[src/rtl/computie_bus_master_ctrl_if.sv]
// Computie bus master signal bundle: local request/response side plus the
// multiplexed AD pad demux and bus strobes.
interface computie_bus_master_ctrl_if #(
  parameter int BITWIDTH = 32
);
  logic                req_valid;
  logic                req_ready;
  logic                req_write;
  logic [BITWIDTH-1:0] req_addr;
  logic [BITWIDTH-1:0] req_wdata;
  logic                rsp_valid;
  logic                rsp_error;
  logic [BITWIDTH-1:0] rsp_rdata;
  logic                ad_oe;
  logic [BITWIDTH-1:0] ad_out;
  logic [BITWIDTH-1:0] ad_in;
  logic                as_n;
  logic                ds_n;
  logic                write_n;
  logic                ack_n;
  logic                berr_n;

  // Controller view.
  modport master (
    input  req_valid, req_write, req_addr, req_wdata, ad_in, ack_n, berr_n,
    output req_ready, rsp_valid, rsp_error, rsp_rdata, ad_oe, ad_out,
           as_n, ds_n, write_n
  );

  // Requester / pad / target view.
  modport slave (
    output req_valid, req_write, req_addr, req_wdata, ad_in, ack_n, berr_n,
    input  req_ready, rsp_valid, rsp_error, rsp_rdata, ad_oe, ad_out,
           as_n, ds_n, write_n
  );
endinterface

[src/rtl/computie_bus_master_ctrl.sv]
// Bus-master sequencer for the multiplexed Computie AD bus.
//
//  state  | meaning
//  IDLE   | ready for a request, bus released
//  ADDR   | one cycle address phase, controller drives AD
//  TURN   | read turnaround, AD released, no data strobe
//  DATA_W | write data phase, controller drives AD, waits for ack/berr/timeout
//  DATA_R | read data phase, target drives AD, waits for ack/berr/timeout
//  END    | response strobe and bus recovery cycle
module computie_bus_master_ctrl #(
  parameter int BITWIDTH       = 32,
  parameter int TURNAROUND     = 1,
  parameter int TIMEOUT_CYCLES = 255
) (
  input logic                         clock,
  input logic                         reset_n,
  computie_bus_master_ctrl_if.master  bus
);
  localparam int CNT_W = $clog2(TIMEOUT_CYCLES + TURNAROUND + 1);

  typedef enum logic [2:0] {
    S_IDLE, S_ADDR, S_TURN, S_DATA_W, S_DATA_R, S_END
  } state_t;

  state_t              state_q, state_d;
  logic [BITWIDTH-1:0] addr_q, wdata_q, rdata_q;
  logic                write_q;
  logic [CNT_W-1:0]    cnt_q;

  logic ack, berr, turn_last, tmo_last, in_data;
  assign ack       = ~bus.ack_n;
  assign berr      = ~bus.berr_n;
  assign turn_last = (cnt_q == CNT_W'(TURNAROUND - 1));
  assign tmo_last  = (cnt_q == CNT_W'(TIMEOUT_CYCLES - 1));
  assign in_data   = (state_q == S_DATA_W) || (state_q == S_DATA_R);

  // Next-state outputs are computed combinationally and registered so the pads see clean levels.
  logic                oe_d, as_n_d, ds_n_d, write_n_d, ready_d, rsp_valid_d, rsp_error_d;
  logic [BITWIDTH-1:0] ad_out_d;
  logic                oe_q, as_n_q, ds_n_q, write_n_q, ready_q, rsp_valid_q, rsp_error_q;
  logic [BITWIDTH-1:0] ad_out_q;

  // State register.
  always_ff @(posedge clock or negedge reset_n) begin
    if (!reset_n) state_q <= S_IDLE;
    else          state_q <= state_d;
  end

  // Next-state logic; berr, then ack, then timeout decide the data phase exit.
  always_comb begin
    state_d = state_q;
    unique case (state_q)
      S_IDLE:   if (bus.req_valid) state_d = S_ADDR;
      S_ADDR:   state_d = write_q ? S_DATA_W : S_TURN;
      S_TURN:   if (turn_last) state_d = S_DATA_R;
      S_DATA_W,
      S_DATA_R: if (berr || ack || tmo_last) state_d = S_END;
      S_END:    state_d = S_IDLE;
      default:  state_d = S_IDLE;
    endcase
  end

  // Output decode from the upcoming state; the address is taken straight from the request on accept.
  always_comb begin
    oe_d        = 1'b0;
    ad_out_d    = '0;
    as_n_d      = 1'b1;
    ds_n_d      = 1'b1;
    write_n_d   = 1'b1;
    ready_d     = 1'b0;
    rsp_valid_d = 1'b0;
    rsp_error_d = 1'b0;
    unique case (state_d)
      S_IDLE: ready_d = 1'b1;
      S_ADDR: begin
        oe_d      = 1'b1;
        ad_out_d  = bus.req_addr;
        as_n_d    = 1'b0;
        write_n_d = ~bus.req_write;
      end
      S_TURN: begin
        as_n_d    = 1'b0;
        write_n_d = ~write_q;
      end
      S_DATA_W: begin
        oe_d      = 1'b1;
        ad_out_d  = wdata_q;
        as_n_d    = 1'b0;
        ds_n_d    = 1'b0;
        write_n_d = ~write_q;
      end
      S_DATA_R: begin
        as_n_d    = 1'b0;
        ds_n_d    = 1'b0;
        write_n_d = ~write_q;
      end
      S_END: begin
        rsp_valid_d = 1'b1;
        // END is only entered from a data phase: anything but a clean ack is an error.
        rsp_error_d = berr || !ack;
      end
      default: ready_d = 1'b0;
    endcase
  end

  // Registered bus and response outputs.
  always_ff @(posedge clock or negedge reset_n) begin
    if (!reset_n) begin
      oe_q        <= 1'b0;
      ad_out_q    <= '0;
      as_n_q      <= 1'b1;
      ds_n_q      <= 1'b1;
      write_n_q   <= 1'b1;
      ready_q     <= 1'b1;
      rsp_valid_q <= 1'b0;
      rsp_error_q <= 1'b0;
    end else begin
      oe_q        <= oe_d;
      ad_out_q    <= ad_out_d;
      as_n_q      <= as_n_d;
      ds_n_q      <= ds_n_d;
      write_n_q   <= write_n_d;
      ready_q     <= ready_d;
      rsp_valid_q <= rsp_valid_d;
      rsp_error_q <= rsp_error_d;
    end
  end

  // Request capture, phase counter and read data capture.
  always_ff @(posedge clock or negedge reset_n) begin
    if (!reset_n) begin
      addr_q  <= '0;
      wdata_q <= '0;
      write_q <= 1'b0;
      cnt_q   <= '0;
      rdata_q <= '0;
    end else begin
      if (state_q == S_IDLE && bus.req_valid) begin
        addr_q  <= bus.req_addr;
        wdata_q <= bus.req_wdata;
        write_q <= bus.req_write;
      end
      if (state_q == S_TURN)  cnt_q <= turn_last ? '0 : cnt_q + 1'b1;
      else if (in_data)       cnt_q <= cnt_q + 1'b1;
      else                    cnt_q <= '0;
      if (state_q == S_DATA_R && ack && !berr) rdata_q <= bus.ad_in;
    end
  end

  assign bus.req_ready = ready_q;
  assign bus.rsp_valid = rsp_valid_q;
  assign bus.rsp_error = rsp_error_q;
  assign bus.rsp_rdata = rdata_q;
  assign bus.ad_oe     = oe_q;
  assign bus.ad_out    = ad_out_q;
  assign bus.as_n      = as_n_q;
  assign bus.ds_n      = ds_n_q;
  assign bus.write_n   = write_n_q;
endmodule
[src/flat_wrapper.sv]
// flat-port wrapper written by rule: the top's interface ports become plain ports
module computie_bus_master_ctrl_flat 
#(
  parameter int BITWIDTH       = 32,
  parameter int TURNAROUND     = 1,
  parameter int TIMEOUT_CYCLES = 255
)
  (clock, reset_n, bus_req_valid, bus_req_write, bus_req_addr, bus_req_wdata, bus_ad_in, bus_ack_n, bus_berr_n, bus_req_ready, bus_rsp_valid, bus_rsp_error, bus_rsp_rdata, bus_ad_oe, bus_ad_out, bus_as_n, bus_ds_n, bus_write_n);
  computie_bus_master_ctrl_if #(.BITWIDTH(BITWIDTH)) bus_i ();
  input logic clock;
  input logic reset_n;
  input wire logic [$bits(bus_i.req_valid)-1:0] bus_req_valid;
  input wire logic [$bits(bus_i.req_write)-1:0] bus_req_write;
  input wire logic [$bits(bus_i.req_addr)-1:0] bus_req_addr;
  input wire logic [$bits(bus_i.req_wdata)-1:0] bus_req_wdata;
  input wire logic [$bits(bus_i.ad_in)-1:0] bus_ad_in;
  input wire logic [$bits(bus_i.ack_n)-1:0] bus_ack_n;
  input wire logic [$bits(bus_i.berr_n)-1:0] bus_berr_n;
  output wire logic [$bits(bus_i.req_ready)-1:0] bus_req_ready;
  output wire logic [$bits(bus_i.rsp_valid)-1:0] bus_rsp_valid;
  output wire logic [$bits(bus_i.rsp_error)-1:0] bus_rsp_error;
  output wire logic [$bits(bus_i.rsp_rdata)-1:0] bus_rsp_rdata;
  output wire logic [$bits(bus_i.ad_oe)-1:0] bus_ad_oe;
  output wire logic [$bits(bus_i.ad_out)-1:0] bus_ad_out;
  output wire logic [$bits(bus_i.as_n)-1:0] bus_as_n;
  output wire logic [$bits(bus_i.ds_n)-1:0] bus_ds_n;
  output wire logic [$bits(bus_i.write_n)-1:0] bus_write_n;
  assign bus_i.req_valid = bus_req_valid;
  assign bus_i.req_write = bus_req_write;
  assign bus_i.req_addr = bus_req_addr;
  assign bus_i.req_wdata = bus_req_wdata;
  assign bus_i.ad_in = bus_ad_in;
  assign bus_i.ack_n = bus_ack_n;
  assign bus_i.berr_n = bus_berr_n;
  assign bus_req_ready = bus_i.req_ready;
  assign bus_rsp_valid = bus_i.rsp_valid;
  assign bus_rsp_error = bus_i.rsp_error;
  assign bus_rsp_rdata = bus_i.rsp_rdata;
  assign bus_ad_oe = bus_i.ad_oe;
  assign bus_ad_out = bus_i.ad_out;
  assign bus_as_n = bus_i.as_n;
  assign bus_ds_n = bus_i.ds_n;
  assign bus_write_n = bus_i.write_n;
  computie_bus_master_ctrl #(.BITWIDTH(BITWIDTH), .TURNAROUND(TURNAROUND), .TIMEOUT_CYCLES(TIMEOUT_CYCLES)) u_core (.clock(clock), .reset_n(reset_n), .bus(bus_i));
endmodule
[config.mk]
export PLATFORM = ihp-sg13g2
export DESIGN_NAME = computie_bus_master_ctrl_flat
export DESIGN_NICKNAME = d
export VERILOG_FILES = /design/src/rtl/computie_bus_master_ctrl_if.sv /design/src/rtl/computie_bus_master_ctrl.sv /design/src/flat_wrapper.sv
export SDC_FILE = /design/constraint.sdc
export NUM_CORES = 1
export LEC_CHECK = 0
export BUFFER_PORTS_ARGS = -buffer_cell sg13g2_buf_1
export CELL_PAD_IN_SITES_DETAIL_PLACEMENT = 0
export CELL_PAD_IN_SITES_GLOBAL_PLACEMENT = 1
export CORE_UTILIZATION = 44
export CTS_BUF_LIST = sg13g2_buf_4 sg13g2_buf_8
export DETAILED_ROUTE_END_ITERATION = 6
export PLACE_DENSITY_LB_ADDON = 0.2
export RECOVER_POWER = 25
export SKIP_CTS_REPAIR_TIMING = 1
export SYNTH_ARGS = -nofsm -noshare
export SYNTH_HDL_FRONTEND = slang
export SYNTH_SLANG_ARGS = --single-unit
[constraint.sdc]
create_clock -name clock -period 1.9 [get_ports clock]
set_input_delay 0.38 -clock clock [delete_from_list [all_inputs] [get_ports clock]]
set_output_delay 0.38 -clock clock [all_outputs]
set_load 0.005 [all_outputs]
==> flow_summary.yaml, run 1 <==
run_status:
  outcome: "finished with violations"
  failed_checks: "max-fanout violations"
clock_network:
  clk_latency_ns: 0.29
  cts.path.max_buffers: 3
  cts_tree: "built"
  numCtsBuffers: 49
  cts.root.buffer_cell: "sg13g2_buf_8"
  clk_pin_slew_worst_paths_ns: 0.02
  cts.sinks: 116
  htree_num_levels: 5
sta:
  period_minus_slack_ns: 1.529
  post-route-period-util_pct: 80.45
  maxSlewViolCount: 0
  grt_setup_unrepaired: "false"
  drv_fanout: 1
  worstMarginPinSlew_ns: 0.2521
  timing.clock.skew_ns: 0.004522
  setup-tns-final_ns: 0
  setup_viol: 0
  maxSlewHeadroom_pct: 89.94
  setup_ws_ns: 0.3714
  fmax_mhz: 654.2
  hold_viol_final: 0
synth:
  syn-instance-count: 417
  synthesis.yosys.warnings: 1
  most_used_flip_flop_cell_after_synthesis: "sg13g2_dfrbpq_1"
  synthDistinctLibCells: 28
  synthesis.area_per_instance_sq_um: 20.43
  ys_seq_area_share_pct: 66.70
  synth_seq_cells: 116
  netlist_area_sq_um: 8520
  syn-num-nets: 519
critical_path:
  worst-path-max-fanout: 8
  critical_path.endpoint_type: "flop"
  worstSetupStartpointType: "flop"
  worstPathRequired_ns: 2.07
  r2r_setup_slack_ns: 0.37
  cp.arrival_ns: 1.70
  reg2reg_depth: 7
  startpoint_to_endpoint_class_of_the_critical_path: "reg -> reg"
power:
  clock_power_share_pct: 29.9
  power.internal_w: 0.007298
  fin_total_pwr_w: 0.009261
  pwr-share-seq_pct: 53.2
  power.switching_fraction_pct: 21.19
  pwr-share-comb_pct: 17.0
  leakagePower_nw: 551.3
  power.density_nw_per_um2: 832.4
  power.ir.vdd_worst_uv: 17470
  switchingPower_w: 0.001962
global_routing:
  pin_count_of_the_biggest_net_entering_global_routing: 17
  gr-usage-metal3_pct: 12.13
  global_route.peak_usage_layer: "Metal2"
  gr-total-overflow: 0
  antenna_found_initial: 0
  vias_in_the_first_global_route: 3918
  grt.total_usage_pct: 7.936
  use_metal2_pct: 20.61
  grt_use_metal4_pct: 0
  grt_first_pass_wirelength_microns: 27310
route:
  dr_total_vias: 3639
  ant_nets: 0
  vias_per_cell: 5.351
  detailedRoute.firstPassIterationCount: 4
  initial_detailed_routing_violation_count: 132
  finalWirelength_microns: 17680
  post_drt_wl_per_cell_microns: 26.00
  drc_errors: 0
placement:
  gpl.final_weighted_congestion: 0.5615
  io_buffer_count: 172
  place_ws_ns: 0.3482
  post-dp-hpwl_microns: 13630
  place_inst: 619
cells_and_area:
  layout.cells.most_common_list: "220 x sg13g2_buf_1, 116 x sg13g2_dfrbpq_1, 73 x sg13g2_nand2_1"
  finish.cell_count_without_fillers: 680
  nNetsFinal: 772
  area.growth.synth_to_final_pct: 30.58
  final_common_cell: "sg13g2_buf_1"
  final-seq-area_sq_um: 5683
  drive_above_1_share_pct: 8.088
  layout.filler_cells: 1018
  insertedDiodeCount: 0
  final_core_utilization_pct: 58.94
  multi_input_area_sq_um: 2364
floorplanning:
  die_y_microns: 174.2
  tapcell.inserted: 0
  core_region_area_sq_um: 18880
  die-area_sq_um: 30330
  die_x_microns: 174.2
  top_ports: 173
  rows: 36
  floorplan.initialDensity_pct: 45.14
min_path:
  min_path_cells: 3
  hp-class: "in -> reg"
run:
  cap_viol_max_count: 0
-- final timing paths --
check / from / to
min in group asynchronous: reset_n / u_core.bus.ad_out[14]
worst max-delay path: u_core.cnt_q[6] / u_core.bus.ad_out[17]
worst min register to register: u_core.wdata_q[16] / u_core.bus.ad_out[16]
max in group asynchronous: reset_n / u_core.bus.rsp_rdata[7]
worst min-delay path: bus_req_addr[12] / u_core.bus.ad_out[12]
worst max register to register: u_core.cnt_q[6] / u_core.bus.ad_out[17]
-- cells in the mapped netlist, drive strengths merged (3+ instances only) --
library cell	instances	share of area, %
mux2	32	6.8
inv	43	2.7
nand3	3	0.32
nand2b	4	0.43
o21ai	71	7.6
nor3	3	0.32
xnor2	4	0.68
nor2	20	1.7
xor2	4	0.68
a21oi	6	0.64
dfrbpq	116	67
buf	21	2.8
nor4	3	0.51
nand2	74	6.3
-- cell families (layout without fill, tap and decap cells) --
family	Yosys count	count (layout)	share of synthesized area (%)
buffers and inverters	64	327	5.558
XOR/XNOR	8	8	1.363
multiplexers	32	32	6.814
AND/OR/NAND/NOR	117	117	10.90
flip-flops	116	116	66.70
AO/OA/AOI/OAI	80	80	8.667
-- registers in the layout (all words and copies together) (netlist names) --
| register | flops |
|---|---|
| u_core.bus.ad_oe | 1 |
| u_core.bus.ad_out | 32 |
| u_core.bus.as_n | 1 |
| u_core.bus.ds_n | 1 |
| u_core.bus.req_ready | 1 |
| u_core.bus.rsp_error | 1 |
| u_core.bus.rsp_rdata | 32 |
| u_core.bus.rsp_valid | 1 |
| u_core.bus.write_n | 1 |
| u_core.cnt_q | 9 |
| u_core.state_q | 3 |
| u_core.wdata_q | 32 |
| u_core.write_q | 1 |
-- area by class of cell --
type / instances / share of cell area [%]
flip-flops and latches: 116 / 51.08
multi-input cells: 237 / 21.25
repair buffers: 223 / 14.60
clock buffers: 49 / 10.39
inverters: 43 / 2.104
clock inverters: 12 / 0.5871
-- power groups by stage --
stage | Combinational, W | Clock, W | Sequential [W]
2_1_floorplan | 0.000926 | 0 | 0.00493
3_3_place_gp | 0.00159 | 0 | 0.00493
3_5_place_dp | 0.00159 | 0 | 0.00496
4_1_cts | 0.00161 | 0.00279 | 0.00493
5_1_grt | 0.00179 | 0.00292 | 0.00499
6_report | 0.00157 | 0.00277 | 0.00492
-- per-stage QoR --
step,hold slack [ns],area (sq um)
floorplan,0.2812,8520
global placement,0.2876,9905
detailed placement,0.2887,9905
CTS,0.2277,11130
global route,0.2220,11130
finish,0.2404,11130
-- critical path, cell delays in order (launching register included) --
cell,delay [ns]
sg13g2_dfrbpq_1,0.22
sg13g2_nand4_1,0.20
sg13g2_nor4_2,0.24
sg13g2_nor2_2,0.07
sg13g2_o21ai_1,0.15
sg13g2_buf_1,0.22
sg13g2_buf_1,0.22
sg13g2_o21ai_1,0.09
-- per-layer routing --
layer   wire, microns  part of all wire, %
Metal3           7569                   43
Metal4            143                 0.81
Metal2           9967                   56
Metal5              0                    0
No activity file was read; power rests on OpenSTA's default activity.
==> run 2, diff against run 1 <==
--- a/config.mk
+++ b/config.mk
@@ -5,10 +5,11 @@
 export SDC_FILE = /design/constraint.sdc
 export NUM_CORES = 1
 export LEC_CHECK = 0
+export ABC_AREA = 1
 export BUFFER_PORTS_ARGS = -buffer_cell sg13g2_buf_1
 export CELL_PAD_IN_SITES_DETAIL_PLACEMENT = 0
 export CELL_PAD_IN_SITES_GLOBAL_PLACEMENT = 1
-export CORE_UTILIZATION = 44
+export CORE_UTILIZATION = 37
 export CTS_BUF_LIST = sg13g2_buf_4 sg13g2_buf_8
 export DETAILED_ROUTE_END_ITERATION = 6
 export PLACE_DENSITY_LB_ADDON = 0.2
==> constraint.sdc (replaced) <==
create_clock -name clock -period 1.33 [get_ports clock]
set_input_delay 0.266 -clock clock [delete_from_list [all_inputs] [get_ports clock]]
set_output_delay 0.266 -clock clock [all_outputs]
set_load 0.005 [all_outputs]
==> run 2 against run 1 <==
The flow still finishes with violations (max-fanout violations). Largest cell class unchanged. Core utilization is 8.5 points lower. Combinational power is 46% higher. Sequential share of layout area is 0.37 points lower.
==> flow_summary.yaml, run 2 <==
power:
  pwr-share-comb_pct: 17.4
  power.density_nw_per_um2: 1171
  pwr-share-seq_pct: 52.5
  power.switching_fraction_pct: 21.21
  leakagePower_nw: 757.1
  power.internal_w: 0.01034
  switchingPower_w: 0.002784
  clock_power_share_pct: 30.0
  power.ir.vdd_worst_uv: 11140
  fin_total_pwr_w: 0.01313
synth:
  netlist_area_sq_um: 8461
  synth_top_cell_by_area: "sg13g2_dfrbpq_1"
  synthDistinctLibCells: 24
  synth.top_cell.area_share_pct: 67.17
  synth_area_leaders: "sg13g2_dfrbpq_1 67%, sg13g2_mux2_1 6.9%, sg13g2_nand2_1 4.3%"
  ys_seq_area_share_pct: 67.17
  most_used_flip_flop_cell_after_synthesis: "sg13g2_dfrbpq_1"
  yosysMostFrequentCell: "sg13g2_dfrbpq_1"
  synth_seq_cells: 116
  syn-num-nets: 520
  syn-instance-count: 418
  synth_top_cells_by_count: "116 x sg13g2_dfrbpq_1, 50 x sg13g2_nand2_1, 49 x sg13g2_inv_1, 46 x sg13g2_nor2_1, 35 x sg13g2_a21oi_1"
  synthesis.area_per_instance_sq_um: 20.24
  synthesis.yosys.warnings: 1
sta:
  maxSlewHeadroom_pct: 86.22
  setup-tns-final_ns: 0
  setup_ws_ns: 0.1186
  maxSlewViolCount: 0
  period_minus_slack_ns: 1.211
  timing.clock.skew_ns: 0.005095
  fmax_mhz: 825.5
  hold_viol_final: 0
  drv_fanout: 1
  worstMarginPinSlew_ns: 0.3456
  setup_viol: 0
  post-route-period-util_pct: 91.08
floorplanning:
  die_y_microns: 186.2
  rows: 39
  die-area_sq_um: 34680
  top_ports: 173
  core_region_area_sq_um: 22220
  floorplan.initialDensity_pct: 38.08
  die_x_microns: 186.2
  tapcell.inserted: 0
cells_and_area:
  layout.cells.most_common_list: "218 x sg13g2_buf_1, 115 x sg13g2_dfrbpq_1, 60 x sg13g2_inv_1"
  insertedDiodeCount: 0
  final_design_area_no_fill_sq_um: 11210
  nNetsFinal: 783
  final_common_cell: "sg13g2_buf_1"
  area.growth.synth_to_final_pct: 32.51
  final_core_utilization_pct: 50.46
  drive_above_1_share_pct: 11.72
clock_network:
  cts.root.buffer_cell: "sg13g2_buf_8"
  clk_latency_ns: 0.29
  numCtsBuffers: 49
  cts.sinks: 116
  cts_tree: "built"
  clk_pin_slew_worst_paths_ns: 0.02
  cts.path.max_buffers: 3
  htree_num_levels: 5
route:
  detailedRoute.firstPassIterationCount: 5
  dr_total_vias: 3525
  drc_errors: 0
  ant_nets: 0
  initial_detailed_routing_violation_count: 181
  vias_per_cell: 5.101
  finalWirelength_microns: 17540
  post_drt_wl_per_cell_microns: 25.38
critical_path:
  r2r_setup_slack_ns: 0.12
  critical_path.endpoint_type: "flop"
  worstSetupStartpointType: "flop"
  cp.arrival_ns: 1.38
  reg2reg_depth: 8
  worst_setup_path_startpoint: "u_core.cnt_q[2]"
  worst_r2r_startpoint: "u_core.cnt_q[2]"
  worstPathRequired_ns: 1.50
  timing.rr.end: "u_core.bus.ad_out[7]"
  startpoint_to_endpoint_class_of_the_critical_path: "reg -> reg"
  worst-path-max-fanout: 8
global_routing:
  antenna_found_initial: 0
  vias_in_the_first_global_route: 3844
  pin_count_of_the_biggest_net_entering_global_routing: 17
  grt.total_usage_pct: 6.718
  gr-total-overflow: 0
  grt_first_pass_wirelength_microns: 26210
placement:
  gpl.final_weighted_congestion: 0.5062
  post-dp-hpwl_microns: 13810
  place_ws_ns: -0.01923
  io_buffer_count: 172
  dpl_cell_area_sq_um: 10020
run_status:
  outcome: "finished with violations"
  failed_checks: "max-fanout violations"
min_path:
  timing.hold.worst.start: "bus_req_addr[5]"
  min_path_cells: 3
  hp-class: "in -> reg"
  whs_endpoint: "u_core.bus.ad_out[5]"
run:
  cap_viol_max_count: 0
==> run 2: how the worst max path moves through the flow <==
stage                                          end
final                         u_core.bus.ad_out[7]
after global routing         u_core.bus.ad_out[31]
after CTS                 u_core.bus.rsp_rdata[16]
after detailed placement      u_core.bus.ad_out[0]
after global placement        u_core.bus.ad_out[0]
after floorplan              u_core.bus.ad_out[10]
==> run 2: layout make-up <==
class                      instances  area [sq um]
multi-input combinational        231          2272
fill                            1274         11010
timing repair buffer             229          1718
clock inverter                    12         65.32
inverter                          54         315.7
sequential                       116          5685
clock buffer                      49          1156
==> run 2: kinds of logic (layout without fill, tap and decap cells) <==
family          count (synthesis)  count (layout)  synth area share [%]
simple gates                  129             129                 12.18
flops                         116             116                 67.17
buf+inv                        71             344                 6.155
compound gates                 70              70                 7.635
mux                            32              32                 6.863
==> run 2: metal layers <==
layer / vias up / GRT usage, % / share of wire, % / wire (microns)
Metal2: 1528 / 16.23 / 53 / 9319
Metal3: 16 / 11.14 / 47 / 8168
Metal4: 0 / 0 / 0.30 / 52
Metal5: - / 0 / 0 / 0
Metal1: 1981 / - / - / -
==> run 2: power groups by stage <==
stage / sequential [W] / clock [W] / combinational (W)
2_1_floorplan: 0.00691 / 0 / 0.00132
3_3_place_gp: 0.00692 / 0 / 0.00232
3_5_place_dp: 0.00694 / 0 / 0.00234
4_1_cts: 0.00691 / 0.00400 / 0.00235
5_1_grt: 0.00698 / 0.00419 / 0.00260
6_report: 0.00689 / 0.00394 / 0.00229
==> run 2: critical path, stage by stage, from the launching register on <==
cell and delay, ns:
sg13g2_dfrbpq_1 0.20, sg13g2_nor4_2 0.16, sg13g2_nand3_1 0.10, sg13g2_nand2_1 0.08, sg13g2_nand3_1 0.15, sg13g2_nand2_2 0.09
sg13g2_buf_4 0.13, sg13g2_buf_4 0.12, sg13g2_o21ai_1 0.06
==> run 2: stage by stage <==
stage	instances	hold slack, ns
floorplan	418	0.2524
finish	691	0.1344
global placement	627	0.2792
CTS	690	0.1182
global route	691	0.1152
detailed placement	629	0.2777
==> run 3, diff against run 2 <==
--- a/config.mk
+++ b/config.mk
@@ -10,7 +10,7 @@
 export CELL_PAD_IN_SITES_DETAIL_PLACEMENT = 0
 export CELL_PAD_IN_SITES_GLOBAL_PLACEMENT = 1
 export CORE_UTILIZATION = 37
-export CTS_BUF_LIST = sg13g2_buf_4 sg13g2_buf_8
+export CTS_BUF_LIST = sg13g2_buf_2
 export DETAILED_ROUTE_END_ITERATION = 6
 export PLACE_DENSITY_LB_ADDON = 0.2
 export RECOVER_POWER = 25
==> run 3 against run 2 <==
The run still ends with max-fanout violations unresolved. Sequential power about the same. Die area unchanged. Register-to-register slack about the same. Sequential share of layout area decreased by 3.1 points. Critical path type unchanged. Largest power group unchanged.
==> flow_summary.yaml, run 3 (same netlist as run 2, synthesis figures left out) <==
global_routing:
  gr-total-overflow: 0
  grt.total_usage_pct: 6.681
  antenna_found_initial: 0
  vias_in_the_first_global_route: 3835
  pin_count_of_the_biggest_net_entering_global_routing: 17
  grt_first_pass_wirelength_microns: 26060
cells_and_area:
  final_common_cell: "sg13g2_buf_1"
  finish.cell_count_without_fillers: 780
  layout.filler_cells: 1218
  nNetsFinal: 872
  layout.cells.most_common_list: "219 x sg13g2_buf_1, 112 x sg13g2_dfrbpq_1, 88 x sg13g2_dlygate4sd3_1"
  final_core_utilization_pct: 53.78
  drive_above_1_share_pct: 10.77
  final-seq-area_sq_um: 5690
  multi_input_area_sq_um: 2272
  area.growth.synth_to_final_pct: 41.24
  final_design_area_no_fill_sq_um: 11950
  insertedDiodeCount: 0
sta:
  worstMarginPinSlew_ns: 0.3409
  finalHoldWorstSlack_ns: 0.03948
  period_minus_slack_ns: 1.215
  post-route-period-util_pct: 91.35
  setup_ws_ns: 0.1150
  maxSlewViolCount: 0
  drv_fanout: 1
  timing.clock.skew_ns: 0.01416
  hold_viol_final: 0
  grt_setup_unrepaired: "true"
  maxSlewHeadroom_pct: 86.40
  fmax_mhz: 823.0
  setup_viol: 0
clock_network:
  clk_latency_ns: 0.41
  cts.root.buffer_cell: "sg13g2_buf_2"
  cts.path.max_buffers: 3
  numCtsBuffers: 49
  cts_tree: "built"
  clk_pin_slew_worst_paths_ns: 0.05
  htree_num_levels: 5
  cts.sinks: 116
critical_path:
  startpoint_to_endpoint_class_of_the_critical_path: "reg -> reg"
  r2r_setup_slack_ns: 0.11
  critical_path.endpoint_type: "flop"
  worstPathRequired_ns: 1.61
  timing.rr.end: "u_core.bus.ad_out[31]"
  critical_path_endpoint: "u_core.bus.ad_out[31]"
  worstSetupStartpointType: "flop"
  worst_setup_path_startpoint: "u_core.cnt_q[6]"
  reg2reg_depth: 9
  cp.arrival_ns: 1.50
  worst-path-max-fanout: 8
  worst_r2r_startpoint: "u_core.cnt_q[6]"
floorplanning:
  tapcell.inserted: 0
  die_y_microns: 186.2
  core_region_area_sq_um: 22220
  rows: 39
  die-area_sq_um: 34680
  floorplan.initialDensity_pct: 38.08
  top_ports: 173
  die_x_microns: 186.2
route:
  vias_per_cell: 5.027
  finalWirelength_microns: 19060
  detailedRoute.firstPassIterationCount: 4
  metal2_layer_wirelength_in_the_final_routing_microns: 10330
  wl_metal3_microns: 8574
  post_drt_wl_per_cell_microns: 24.44
  drc_errors: 0
  dr_total_vias: 3921
  initial_detailed_routing_violation_count: 176
  routed-wl-metal4_microns: 155
  ant_nets: 0
placement:
  place_ws_ns: -0.01923
  gpl.final_weighted_congestion: 0.5062
  io_buffer_count: 172
  dpl_cell_area_sq_um: 10020
  post-dp-hpwl_microns: 13810
  place_inst: 629
power:
  power.ir.vdd_worst_uv: 7469
  leakagePower_nw: 721.3
  power.density_nw_per_um2: 920.2
run_status:
  outcome: "finished with violations"
  failed_checks: "max-fanout violations"
run:
  cap_viol_max_count: 0
min_path:
  hp-class: "in -> reg"
-- run 3: cell types whose count changed in the layout (fill, tap and decap cells not counted) --
cell                  previous run  this run
sg13g2_dfrbpq_1                115       112
sg13g2_buf_2                     6        55
sg13g2_buf_1                   218       219
sg13g2_buf_8                    50         1
sg13g2_dfrbpq_2                  1         4
sg13g2_dlygate4sd3_1             0        88
-- run 3: per-stage QoR --
stage	total power, W	TNS, ns
floorplan	0.008230	0
detailed placement	0.009273	-0.02059
finish	0.01100	0
global placement	0.009238	0
CTS	0.01092	0
global route	0.01161	-0.01183
-- run 3: how the worst min path moves through the flow --
stage	from	to	slack (ns)	cells after the start
global route	bus_req_wdata[0]	u_core.wdata_q[0]	-0.002	3
global placement	u_core.cnt_q[0]	u_core.cnt_q[0]	0.28	1
detailed placement	u_core.cnt_q[0]	u_core.cnt_q[0]	0.28	1
CTS	bus_req_addr[9]	u_core.bus.ad_out[9]	-0.004	3
floorplan	u_core.cnt_q[0]	u_core.cnt_q[0]	0.25	1
finish	bus_req_wdata[30]	u_core.wdata_q[30]	0.04	3
-- run 3: worst max-delay path, cell delays in order, from the launching register on --
cell,delay [ns]
sg13g2_dfrbpq_1,0.22
sg13g2_nand2_2,0.08
sg13g2_nor2_2,0.06
sg13g2_nand3_1,0.13
sg13g2_nand3_1,0.06
sg13g2_nand3_1,0.13
sg13g2_nand2_2,0.09
sg13g2_buf_4,0.13
sg13g2_buf_4,0.12
sg13g2_o21ai_1,0.06
-- run 3: area by class of cell --
cell class,instances,area share [%]
Clock buffer,49,3.720
Clock inverter,12,0.5466
Inverter,54,2.642
Multi-Input combinational cell,231,19.01
Sequential cell,116,47.62
Timing Repair Buffer,318,26.47
-- run 3: power breakdown --
group	switching, W	internal, W	total (W)
logic	0.00130	0.00117	0.00247
registers	0.000303	0.00657	0.00687
clock network	0.000911	0.000747	0.00166
-- run 3: routing by layer --
| metal | vias to the layer above | global-route usage [%] | part of all wire [%] |
|---|---|---|---|
| Metal1 | 2150 | - | - |
| Metal2 | 1745 | 15.99 | 54 |
| Metal3 | 26 | 11.20 | 45 |
| Metal4 | 0 | 0 | 0.81 |
| Metal5 | - | 0 | 0 |
